`src/rtl/edge_det_pkg.sv`:
```
// edge_det_pkg: mode encodings, limits and the mode-match helper shared by the edge detector files.
package edge_det_pkg;
  typedef enum logic [1:0] {
    MODE_OFF  = 2'b00,
    MODE_RISE = 2'b01,
    MODE_FALL = 2'b10,
    MODE_BOTH = 2'b11
  } mode_e;
  localparam int MAX_SYNC = 4;
  localparam int MAX_FILT = 15;
  function automatic logic edge_hit(input logic [1:0] mode, input logic rise, input logic fall);
    return (rise && (mode == MODE_RISE || mode == MODE_BOTH)) ||
           (fall && (mode == MODE_FALL || mode == MODE_BOTH));
  endfunction
endpackage

```
`src/rtl/edge_det_chan.sv`:
```
// edge_det_chan: one channel -- synchroniser, optional glitch filter (MED_FILTER_EN), edge pulses, sticky pending.
module edge_det_chan
  import edge_det_pkg::*;
#(
  parameter int SYNC_STAGES = 2
`ifdef MED_FILTER_EN
  ,
  parameter int FILT_CYCLES = 3
`endif
) (
  input  logic       clk,
  input  logic       reset,
  input  logic       sig,
  input  logic [1:0] mode,
  input  logic       clr,
  input  logic       en,
  output logic       level,
  output logic       pos_pulse,
  output logic       neg_pulse,
  output logic       pending
);
  logic [SYNC_STAGES-1:0] sync_q, sync_d;
  logic level_q, level_d, prev_q, prev_d, pos_q, pos_d, neg_q, neg_d, pend_q, pend_d;
  logic samp, filt, rise, fall;
  assign samp = sync_q[SYNC_STAGES-1];
`ifdef MED_FILTER_EN
  localparam logic [3:0] FILT_LAST = 4'(FILT_CYCLES - 1);
  logic       filt_q, filt_d;
  logic [3:0] cnt_q, cnt_d;
  // filt flips on the FILT_CYCLES-th consecutive differing sample; any agreeing sample restarts the count
  always_comb begin
    filt_d = (samp != filt_q && cnt_q == FILT_LAST) ? samp : filt_q;
    cnt_d  = (samp == filt_q || cnt_q == FILT_LAST) ? 4'd0 : cnt_q + 4'd1;
  end
  always_ff @(posedge clk or negedge reset) begin
    if (!reset) begin
      filt_q <= 1'b0;
      cnt_q  <= 4'd0;
    end else begin
      filt_q <= filt_d;
      cnt_q  <= cnt_d;
    end
  end
  assign filt = filt_q;
`else
  assign filt = samp;
`endif
  assign rise = level_q & ~prev_q;
  assign fall = ~level_q & prev_q;
  always_comb begin
    sync_d  = {sync_q[SYNC_STAGES-2:0], sig};
    level_d = filt;
    prev_d  = level_q;
    pos_d   = en & rise;
    neg_d   = en & fall;
    pend_d  = (en & edge_hit(mode, rise, fall)) | (pend_q & ~clr);
  end
  always_ff @(posedge clk or negedge reset) begin
    if (!reset) begin
      sync_q  <= '0;
      level_q <= 1'b0;
      prev_q  <= 1'b0;
      pos_q   <= 1'b0;
      neg_q   <= 1'b0;
      pend_q  <= 1'b0;
    end else begin
      sync_q  <= sync_d;
      level_q <= level_d;
      prev_q  <= prev_d;
      pos_q   <= pos_d;
      neg_q   <= neg_d;
      pend_q  <= pend_d;
    end
  end
  assign level     = level_q;
  assign pos_pulse = pos_q;
  assign neg_pulse = neg_q;
  assign pending   = pend_q;
endmodule

```
`src/rtl/multi_edge_detector.sv`:
```
// multi_edge_detector: N-channel synchronising edge detector with pulses, W1C pending and masked irq.
// Optional glitch filter enabled by defining MED_FILTER_EN.
module multi_edge_detector
  import edge_det_pkg::*;
#(
  parameter int N_CH        = 4,
  parameter int SYNC_STAGES = 2,
  parameter int FILT_CYCLES = 3
) (
  input  logic              clk,
  input  logic              reset,
  input  logic [N_CH-1:0]   sig,
  input  logic [2*N_CH-1:0] mode,
  input  logic [N_CH-1:0]   irq_mask,
  input  logic [N_CH-1:0]   clr,
  output logic [N_CH-1:0]   level,
  output logic [N_CH-1:0]   pos_pulse,
  output logic [N_CH-1:0]   neg_pulse,
  output logic [N_CH-1:0]   pending,
  output logic              irq
);
  if (N_CH < 1 || N_CH > 32) begin : g_bad_nch
    $error("N_CH out of range");
  end
  if (SYNC_STAGES < 2 || SYNC_STAGES > MAX_SYNC) begin : g_bad_sync
    $error("SYNC_STAGES out of range");
  end
  if (FILT_CYCLES < 1 || FILT_CYCLES > MAX_FILT) begin : g_bad_filt
    $error("FILT_CYCLES out of range");
  end
  // suppression window covers the whole pipeline up to the first edge compare, so a level held through reset never looks like a rise
`ifdef MED_FILTER_EN
  localparam logic [4:0] WARM = 5'(SYNC_STAGES + 2 + FILT_CYCLES);
`else
  localparam logic [4:0] WARM = 5'(SYNC_STAGES + 2);
`endif
  logic [4:0] warm_q, warm_d;
  logic       irq_q, irq_d;
  logic       en;
  assign en = (warm_q == WARM);
  always_comb begin
    warm_d = en ? warm_q : warm_q + 5'd1;
    irq_d  = |(pending & irq_mask);
  end
  always_ff @(posedge clk or negedge reset) begin
    if (!reset) begin
      warm_q <= 5'd0;
      irq_q  <= 1'b0;
    end else begin
      warm_q <= warm_d;
      irq_q  <= irq_d;
    end
  end
  assign irq = irq_q;
  for (genvar i = 0; i < N_CH; i++) begin : g_ch
    edge_det_chan #(
      .SYNC_STAGES(SYNC_STAGES)
`ifdef MED_FILTER_EN
      ,
      .FILT_CYCLES(FILT_CYCLES)
`endif
    ) u_chan (
      .clk      (clk),
      .reset    (reset),
      .sig      (sig[i]),
      .mode     (mode[2*i+:2]),
      .clr      (clr[i]),
      .en       (en),
      .level    (level[i]),
      .pos_pulse(pos_pulse[i]),
      .neg_pulse(neg_pulse[i]),
      .pending  (pending[i])
    );
  end
endmodule

```
`config.mk`:
```
export PLATFORM = asap7
export DESIGN_NAME = multi_edge_detector
export DESIGN_NICKNAME = d
export VERILOG_FILES = /design/src/rtl/edge_det_pkg.sv /design/src/rtl/edge_det_chan.sv /design/src/rtl/multi_edge_detector.sv
export SDC_FILE = /design/constraint.sdc
export NUM_CORES = 1
export LEC_CHECK = 0
export BUFFER_PORTS_ARGS = -buffer_cell BUFx2_ASAP7_75t_R
export CORE_MARGIN = 1.5
export CORE_UTILIZATION = 40
export CORNER = BC
export DETAILED_ROUTE_END_ITERATION = 6
export MAX_ROUTING_LAYER = M5
export PLACE_DENSITY = 0.65
export SETUP_SLACK_MARGIN = 20.0
export SYNTH_ARGS = -nofsm -noshare
export SYNTH_HDL_FRONTEND = slang
export SYNTH_SLANG_ARGS = --single-unit
```
`constraint.sdc`:
```
# times in ps, capacitances in fF
create_clock -name clk -period 177 [get_ports clk]
set_input_delay 35.4 -clock clk [delete_from_list [all_inputs] [get_ports clk]]
set_output_delay 35.4 -clock clk [all_outputs]
set_load 5 [all_outputs]
```
==> results of run 1 <==
-- cell type report --
class | count | area, um^2 | area share (%)
multi-input combinational | 35 | 3.732 | 14.76
clock buffer | 7 | 0.5103 | 2.017
tie | 34 | 1.487 | 5.879
tap | 50 | 1.458 | 5.764
inverter | 35 | 1.604 | 6.340
sequential | 34 | 12.89 | 50.95
timing repair buffer | 47 | 3.616 | 14.29
-- through the flow --
stage	hold slack (ps)	total power (W)	worst slack, ps	util, %	cell area, um^2
2_1_floorplan	18.50	0.0003006	32.95	-	20.97
3_3_place_gp	30.90	0.0003213	33.11	50.79	23.88
3_5_place_dp	31.31	0.0003222	31.19	50.79	23.88
4_1_cts	6.237	0.0004615	19.22	53.15	24.99
5_1_grt	4.546	0.0004786	19.00	53.80	25.30
6_report	7.865	0.0004599	25.96	53.80	25.30
-- registers in the layout (all words and copies together) (netlist names) --
name,cells
g_ch.u_chan.level,4
g_ch.u_chan.neg_pulse,4
g_ch.u_chan.pending,4
g_ch.u_chan.pos_pulse,4
g_ch.u_chan.prev_q,4
g_ch.u_chan.sync_q,8
irq,1
warm_q,5
-- layout by cell type (no fill, tap or decap), drive strengths merged --
cell       Yosys  layout
NOR2           2       2
DFFASRHQN     34      34
AND2           1       1
OR3            1       1
AO21           4       4
AO221          1       1
BUF           17      54
OA21           4       4
AND5           1       1
AO22           1       1
TIEHI          1      34
INV           35      35
XNOR2          1       1
OAI21          1       1
AND3          16      16
XOR2           2       2
-- power breakdown --
| group | leakage, nW | switching [W] | internal (W) |
|---|---|---|---|
| sequential | 3.90 | 0.00000646 | 0.000230 |
| clock | 0.304 | 0.0000850 | 0.0000525 |
| combinational | 5.85 | 0.0000500 | 0.0000357 |
| total | 10.0 | 0.000141 | 0.000318 |
-- per-layer routing --
layer / wire length (um) / up-vias / GRT usage, % / part of all wire (%)
M1: - / 451 / - / -
M2: 113 / 597 / 7.284 / 37
M3: 143 / 61 / 7.974 / 47
M4: 30 / 19 / 2.449 / 9.9
M5: 16 / 0 / 1.944 / 5.3
M6: 0 / 0 / - / 0
M7: 0 / - / - / 0
-- cells by family after synthesis --
| logic type | Yosys count | synth area share, % |
|---|---|---|
| buffers and inverters | 52 | 14.64 |
| and+or+nand+nor | 21 | 10.68 |
| xor gates and xnor gates | 3 | 2.465 |
| other | 1 | 0.2240 |
| DFF | 34 | 66.02 |
| AOI/OAI and AO/OA | 11 | 5.975 |
-- how the worst max path moves through the flow --
| stage | start | end | slack [ps] | depth (start not counted) |
|---|---|---|---|---|
| floorplan | warm_q[0]$_DFFE_PN0N_ | g_ch[0].u_chan.pending$_DFF_PN0_ | 33 | 4 |
| global placement | warm_q[0]$_DFFE_PN0N_ | g_ch[0].u_chan.pending$_DFF_PN0_ | 33 | 3 |
| detailed placement | warm_q[0]$_DFFE_PN0N_ | g_ch[0].u_chan.pending$_DFF_PN0_ | 31 | 3 |
| CTS | g_ch[0].u_chan.level$_DFF_PN0_ | level[0] | 19 | 2 |
| global route | g_ch[2].u_chan.level$_DFF_PN0_ | level[2] | 19 | 2 |
| finish | g_ch[2].u_chan.level$_DFF_PN0_ | level[2] | 26 | 2 |
-- worst max-delay path, delay by kind of cell, from the launching register on --
family	cells	cell delay [ps]
flip-flops	1	50
buffers and inverters	2	28
-- repair_timing --
item | in CTS | in global routing
endpoints found under the hold margin | 4 | 0
gates resized for setup | 3 | 7
setup buffers | 3 | 2
endpoints found under the setup margin | 4 | 4
hold buffers | 4 | 0
==> impl_metrics.toml, run 1 <==
[power_and_ir_drop]
ir_drop_uv = 3524
pwr_density_cell_nw_per_um2 = 18180
p_leak_nw = 10.05

[synthesis]
ys_ff_latch = 34
ys_seq_area_share_pct = 66.02
yosys.area.top_type = "DFFASRHQNx1"
synthArstFlopShare_pct = 100.0
synth_common_cells = "DFFASRHQNx1 (34), INVx1 (34), AND3x1 (16), BUFx2 (16), OA21x2 (4)"
synth.distinct_cells = 19
yosys_warnings = 1
synth_cells = 122
synth_top_flop_cell = "DFFASRHQNx1"
syn_area_um2 = 19.52
postSynthAreaPerCell_um2 = 0.1600
synth_top_area_share_pct = 66.02
synthTopCellsByArea = "DFFASRHQNx1 (66%), INVx1 (7.6%), AND3x1 (7.2%)"

[placement]
gp_congestion = 0.5517
placed_cells = 226
numPortBuffers = 38
dp_hpwl_um = 242

[grt]
track_usage_pct = 5.203
grt_pass1_wl_um = 492
grt_max_degree = 35
grt_overflow = 0
grt_pass1_vias = 1154

[critical_path]
required_ps = 142
r2r_slack_ps = 28
slowest_stage = "DFFASRHQNx1"
endpoint_kind = "output pin"
reg2reg_from = "warm_q[0]$_DFFE_PN0N_"
cpPeakStageDelay_ps = 50
path_max_fanout = 3
crit_chain = "INVx2 -> BUFx6f"
start_kind = "flop"
crit_type = "flop to output pin"
worstPathArrival_ps = 116
rr_worst_depth = 3
regToRegEndpoint = "g_ch[1].u_chan.pending$_DFF_PN0_"

[routing]
drtIter0Drc = 3
routed_wl_um = 304
avgRoutedWirePerCell_um = 1.256
avgViaCountPerCell = 4.661
drtAntennaViolNets = 0
via_count = 1128
drc_errors = 0
drt-pass1-iter-count = 3

[min_path]
hp-start = "sig[2]"
worst_hold_path_type = "input port to flop"
min_delay_path_depth = 2
holdPathEnd = "g_ch[2].u_chan.sync_q[0]$_DFF_PN0_"

[timing]
setup_viol = 0
hold_violations = 0
tns_ps = 0
fmax_ghz = 6.621
worstMarginPinSlew_ps = 108.0
period_needed_ps = 151.0
max_slew_margin_pct = 66.26
finClkSkew_ps = 3.017
rsz0062_at_grt = "true"
report.final.slew_viol_count = 0
fin_crit_sh_pct = 85.33

[final_layout]
area_growth_pct = 29.57
final_nets = 214
diodes = 0
fill_cells = 258
drive_above_1_share_pct = 36.46
fin_cells = 242

[clock_tree]
cts_buffers = 5
htreeDepth = 2
clock_sinks = 34
tritoncts = "built"
insertion_delay_ps = 36
cts-root-buf = "BUFx2"
clk_path_buf_depth = 2
clk_transition_reported_paths_ps = 20

[job]
maxCapViolations = 0

[status]
status = "complete, no violations"

[floorplan]
die_area_um2 = 99.72
die_h_um = 9.986
rows = 25
coreArea_um2 = 47.02
io_pins = 39
start_util_pct = 41.52
fp.dieW_um = 9.986
Note: power is estimated with default switching activity, not from simulation.
==> run 2: changes to the inputs <==
- clock period: 177 -> 190 ps (I/O delays scaled with it)
==> run 2 against run 1 <==
Effect of this change:
- sequential power shrank 7%
- combinational power shrank 12%
- largest power group unchanged
- critical path depth is the same
- die area is the same
- register-to-register slack gained 13 ps
- utilization shrank 1.1 points
- power shrank 7.7%
- via count shrank 1.2%
- routed wire length shrank 2.0%
- first-iteration DRC count grew 100%
- clock-buffer cell count is the same
==> impl_metrics.toml, run 2 (same netlist as run 1, synthesis figures left out) <==
[status]
status = "complete, no violations"

[critical_path]
crit_chain = "INVx1 -> BUFx2"
reg2reg_from = "warm_q[0]$_DFFE_PN0N_"
worstPathArrival_ps = 125
start_kind = "flop"
timing.critical_path.from = "g_ch[1].u_chan.level$_DFF_PN0_"
slowest_stage = "DFFASRHQNx1"
crit_type = "flop to output pin"
endpoint_kind = "output pin"
cpPeakStageDelay_ps = 48
path_max_fanout = 4
path_delay_family = "flip-flops"
worst-path-buf-inv = 2
required_ps = 152

[clock_tree]
htreeDepth = 2
cts_buffers = 5
clk_path_buf_depth = 2
tritoncts = "built"
cts-root-buf = "BUFx2"
clock_sinks = 34
insertion_delay_ps = 36
clk_transition_reported_paths_ps = 20

[routing]
drc_errors = 0
avgViaCountPerCell = 4.681
avgRoutedWirePerCell_um = 1.252
routed_wl_um = 298
drt-pass1-iter-count = 3
via_count = 1114
drtAntennaViolNets = 0
drtIter0Drc = 6

[power_and_ir_drop]
internal_power_w = 0.0002934
power_frac_clock_pct = 30.2
switchingPower_w = 0.0001309
pwr_density_cell_nw_per_um2 = 17120
p_total_w = 0.0004244
netSwitchingFraction_pct = 30.86
p_seq_share_pct = 51.9
p_leak_nw = 9.586
comb_power_share_pct = 17.8
ir_drop_uv = 3252

[placement]
numPortBuffers = 38
placed_cells = 226
dp_hpwl_um = 242
gp_congestion = 0.5507

[timing]
rsz0062_at_grt = "false"
setup_viol = 0
fin_crit_sh_pct = 85.74
max_slew_margin_pct = 66.68
tns_ps = 0
report.final.slew_viol_count = 0
fmax_ghz = 6.138
period_needed_ps = 162.9
finClkSkew_ps = 3.033
hold_violations = 0
worstMarginPinSlew_ps = 106.6

[floorplan]
die_h_um = 9.986
coreArea_um2 = 47.02
die_area_um2 = 99.72
fp.dieW_um = 9.986
rows = 25
io_pins = 39
start_util_pct = 41.52

[final_layout]
diodes = 0
drive_above_1_share_pct = 33.51
final_cell_mix = "BUFx2 (49), DFFASRHQNx1 (34), TIEHIx1 (34)"
top_register = "g_ch.u_chan.sync_q"
final_common_cell = "BUFx2"
final_nets = 210
fin_cells = 238
multi_input_area_um2 = 3.732
finish.utilization_pct = 52.71
top_regs = "g_ch.u_chan.sync_q: 8 flops, warm_q: 5 flops"
largest_reg_flops = 8
area_growth_pct = 26.96
fill_cells = 257
register_area_um2 = 12.89

[grt]
grt_pass1_vias = 1139
grt_max_degree = 35
grt_overflow = 0
grt_pass1_wl_um = 490
track_usage_pct = 5.175

[job]
maxCapViolations = 0

[min_path]
worst_hold_path_type = "input port to flop"
hp-start = "sig[1]"
run 2: power by group through the flow:
| stage | Combinational (W) | Sequential [W] | Clock [W] |
|---|---|---|---|
| after floorplan | 0.0000542 | 0.000226 | 0 |
| after global placement | 0.0000731 | 0.000226 | 0 |
| after detailed placement | 0.0000737 | 0.000226 | 0 |
| after CTS | 0.0000756 | 0.000221 | 0.000131 |
| after global routing | 0.0000800 | 0.000221 | 0.000141 |
| final | 0.0000757 | 0.000220 | 0.000128 |
run 2: worst register-to-register path: cells and delay by family (launching register included):
kind / cells / stage delay [ps]
and+or+nand+nor: 1 / 46
DFF: 1 / 57
AOI/OAI and AO/OA: 2 / 33
run 2: path summary, 6_finish.rpt:
check                                                           to  depth (start not counted)  slack, ps
worst max-delay path                                      level[1]                          2         27
worst min-delay path            g_ch[1].u_chan.sync_q[0]$_DFF_PN0_                          2         10
worst max register to register    g_ch[0].u_chan.pending$_DFF_PN0_                          3         41
worst min register to register      g_ch[3].u_chan.level$_DFF_PN0_                          1         28
max in group asynchronous       g_ch[3].u_chan.pos_pulse$_DFF_PN0_                          1        150
min in group asynchronous       g_ch[0].u_chan.sync_q[0]$_DFF_PN0_                          1         16
run 2: what timing repair did:
action,in CTS,in global routing
endpoints found under the setup margin,0,2
setup buffers,0,1
resized for setup,0,1
hold buffers,4,0
endpoints found under the hold margin,4,0
run 2: through the flow:
step | setup WS [ps] | cell area [um^2] | hold slack, ps
after floorplan | 45.95 | 20.97 | 21.10
after global placement | 46.11 | 23.88 | 30.91
after detailed placement | 44.19 | 23.88 | 31.31
after CTS | 24.60 | 24.68 | 8.837
after global routing | 20.07 | 24.79 | 7.146
final | 27.09 | 24.79 | 10.36
run 2: cell type report:
class	count	share of cell area (%)
tap	50	5.882
timing repair buffer	43	12.71
inverter	35	6.294
clock buffer	7	2.059
tie	34	6.000
sequential	34	52.00
multi-input combinational	35	15.06
run 2: layer usage:
metal / vias up / global-route usage [%] / wire length, um
M1: 443 / - / -
M2: 585 / 7.284 / 108
M3: 66 / 7.880 / 141
M4: 20 / 2.449 / 31
M5: 0 / 1.944 / 16
M6: 0 / - / 0
M7: - / - / 0
==> run 3: changes to the inputs <==
- ABC_AREA: not set -> 1
- PLACE_DENSITY: 0.65 -> 0.69
- REMOVE_ABC_BUFFERS: not set -> 1
==> run 3 against run 2 <==
Effect of this change:
- utilization rose by 0.14 points
- clock skew is 0.13 ps lower
- largest power group unchanged
- largest cell class unchanged
- via count is 4.5% higher
- critical path depth did not move
- worst hold slack got worse by 1.5 ps
- synthesized area up 11%
- power increased by 17%
==> impl_metrics.toml, run 3 <==
[timing]
finalWorstSetupSlack_ps = 27.62
fin_crit_sh_pct = 85.47
report.final.slew_viol_count = 0
fmax_ghz = 6.158
tns_ps = 0
rsz0062_at_grt = "false"
worstMarginPinSlew_ps = 107.8
setup_viol = 0
period_needed_ps = 162.4
max_slew_margin_pct = 66.30
finClkSkew_ps = 2.901
hold_violations = 0

[power_and_ir_drop]
internal_power_w = 0.0003525
p_seq_share_pct = 44.7
comb_power_share_pct = 16.8
ir_drop_uv = 5029
switchingPower_w = 0.0001442
pwr_density_cell_nw_per_um2 = 18230
power_frac_clock_pct = 38.5
p_leak_nw = 11.40
netSwitchingFraction_pct = 29.03
p_total_w = 0.0004968

[synthesis]
ys_ff_latch = 34
synthSimpleGateAreaFrac_pct = 20.46
synth.distinct_cells = 16
synth_cells = 147
synth_adder_area_share_pct = 0
post-synth-top-count-cell = "INVx1"
synth_top_area_share_pct = 59.29
ys_seq_area_share_pct = 59.29
postSynthAreaPerCell_um2 = 0.1479
synth_comb_area_leader = "simple AND/OR/NAND/NOR gates"
synthArstFlopShare_pct = 100.0
yosys.area.top_type = "DFFASRHQNx1"
syn_area_um2 = 21.74
synth_top_flop_cell = "DFFASRHQNx1"
synth_xor_area_share_pct = 1.476
synth-compound-area-share_pct = 3.353
synthTopCellsByArea = "DFFASRHQNx1 (59%), INVx1 (7.8%), NOR2x1 (6.8%)"
yosys_warnings = 1
synth_common_cells = "INVx1 (39), DFFASRHQNx1 (34), NOR2x1 (17), BUFx2 (16), NAND2x1 (8)"

[routing]
drt-pass1-iter-count = 3
drtIter0Drc = 9
drtAntennaViolNets = 0
avgViaCountPerCell = 4.392
avgRoutedWirePerCell_um = 1.121
routed_wl_um = 297
drc_errors = 0
via_count = 1164

[final_layout]
final_nets = 235
top_register = "g_ch.u_chan.sync_q"
drive_above_1_share_pct = 34.27
largest_reg_flops = 8
top_regs = "g_ch.u_chan.sync_q: 8 flops, warm_q: 5 flops"
final_cell_mix = "BUFx2 (47), INVx1 (39), DFFASRHQNx1 (34), TIEHIx1 (34), NOR2x1 (17)"
area_growth_pct = 25.35
final_common_cell = "BUFx2"
finish.utilization_pct = 52.86
fin_cells = 265
fill_cells = 293
diodes = 0

[placement]
place_ws_ps = 40.82
numPortBuffers = 38
gp_congestion = 0.5271
dp_hpwl_um = 237.5
placed_cells = 254

[grt]
track_usage_pct = 4.607
grt_pass1_wl_um = 476
grt_pass1_vias = 1058
grt_max_degree = 35
grt_overflow = 0

[clock_tree]
clk_transition_reported_paths_ps = 23
cts_buffers = 5
insertion_delay_ps = 37
clk_path_buf_depth = 2
clock_sinks = 34
tritoncts = "built"
postCtsSetupBuffers = 0
ctsResizeCount = 0
htreeDepth = 2
cts-root-buf = "BUFx2"

[critical_path]
path_max_fanout = 3
required_ps = 152
crit_type = "flop to output pin"
r2r_slack_ps = 39
start_kind = "flop"
endpoint_kind = "output pin"
worstPathArrival_ps = 124

[floorplan]
io_pins = 39
start_util_pct = 42.17
rows = 26
fp.dieW_um = 10.37
die_h_um = 10.37
die_area_um2 = 107.6
coreArea_um2 = 51.55

[job]
maxCapViolations = 0

[status]
status = "complete, no violations"

[min_path]
worst_hold_path_type = "input port to flop"
-- run 3: cell types whose count changed after synthesis, moves of 3 or more --
| cell | before | now |
|---|---|---|
| AND2x2 | 1 | 4 |
| AND3x1 | 16 | 0 |
| INVx1 | 34 | 39 |
| NAND2x1 | 0 | 8 |
| NOR2x1 | 2 | 17 |
| NOR2x2 | 0 | 7 |
| OA21x2 | 4 | 0 |
| OAI21x1 | 1 | 4 |
| OR2x2 | 0 | 5 |
-- run 3: critical path, stage by stage (launching register included) --
cell	delay, ps
DFFASRHQNx1	48
INVx1	16
BUFx2	23
-- run 3: final timing paths --
check	end	depth (start not counted)	from
min in group asynchronous	g_ch[3].u_chan.sync_q[1]$_DFF_PN0_	1	reset
max	level[3]	2	g_ch[3].u_chan.level$_DFF_PN0_
min	g_ch[0].u_chan.sync_q[0]$_DFF_PN0_	2	sig[0]
min reg2reg	g_ch[1].u_chan.level$_DFF_PN0_	1	g_ch[1].u_chan.sync_q[1]$_DFF_PN0_
max in group asynchronous	g_ch[3].u_chan.pending$_DFF_PN0_	1	reset
max reg2reg	g_ch[0].u_chan.pending$_DFF_PN0_	5	warm_q[0]$_DFFE_PN0N_
-- run 3: logic make-up (layout without fill, tap and decap cells) --
| family | Yosys count | in the layout |
|---|---|---|
| simple gates | 44 | 44 |
| xor+xnor | 2 | 2 |
| buf+inv | 59 | 92 |
| flops | 34 | 34 |
| compound gates | 7 | 7 |
| other cells | 1 | 34 |
-- run 3: metal layers --
layer / GRT usage, % / wire, um / share of wire (%) / vias to the layer above
M1: - / - / - / 485
M6: - / 0 / 0 / 0
M4: 1.959 / 29 / 9.8 / 16
M5: 1.911 / 16 / 5.4 / 0
M3: 5.064 / 115 / 39 / 66
M7: - / 0 / 0 / -
M2: 8.846 / 136 / 46 / 597
-- run 3: what timing repair did --
action                                  CTS  global route
hold endpoints to repair                  4             0
endpoints found under the setup margin    0             0
hold buffers                              4             0
-- run 3: power groups by stage --
| stage | Sequential [W] | Clock [W] | Combinational, W |
|---|---|---|---|
| CTS | 0.000222 | 0.000193 | 0.0000843 |
| floorplan | 0.000227 | 0 | 0.0000539 |
| global route | 0.000223 | 0.000201 | 0.0000880 |
| global placement | 0.000228 | 0 | 0.0000822 |
| finish | 0.000222 | 0.000191 | 0.0000834 |
| detailed placement | 0.000228 | 0 | 0.0000825 |
-- run 3: through the flow --
stage                     hold WS (ps)  cell area, um^2
after floorplan                  21.10            21.75
after global placement           31.01            26.13
after detailed placement         31.27            26.13
after CTS                        7.950            27.25
after global routing             6.479            27.25
final                            8.822            27.25
-- run 3: layout make-up --
class	instances	area, um^2	area share, %
multi-input combinational	53	5.497	20.17
timing repair buffer	43	3.149	11.56
sequential	34	12.89	47.30
inverter	42	1.881	6.902
clock buffer	7	0.8311	3.050
tap	52	1.516	5.564
tie	34	1.487	5.457
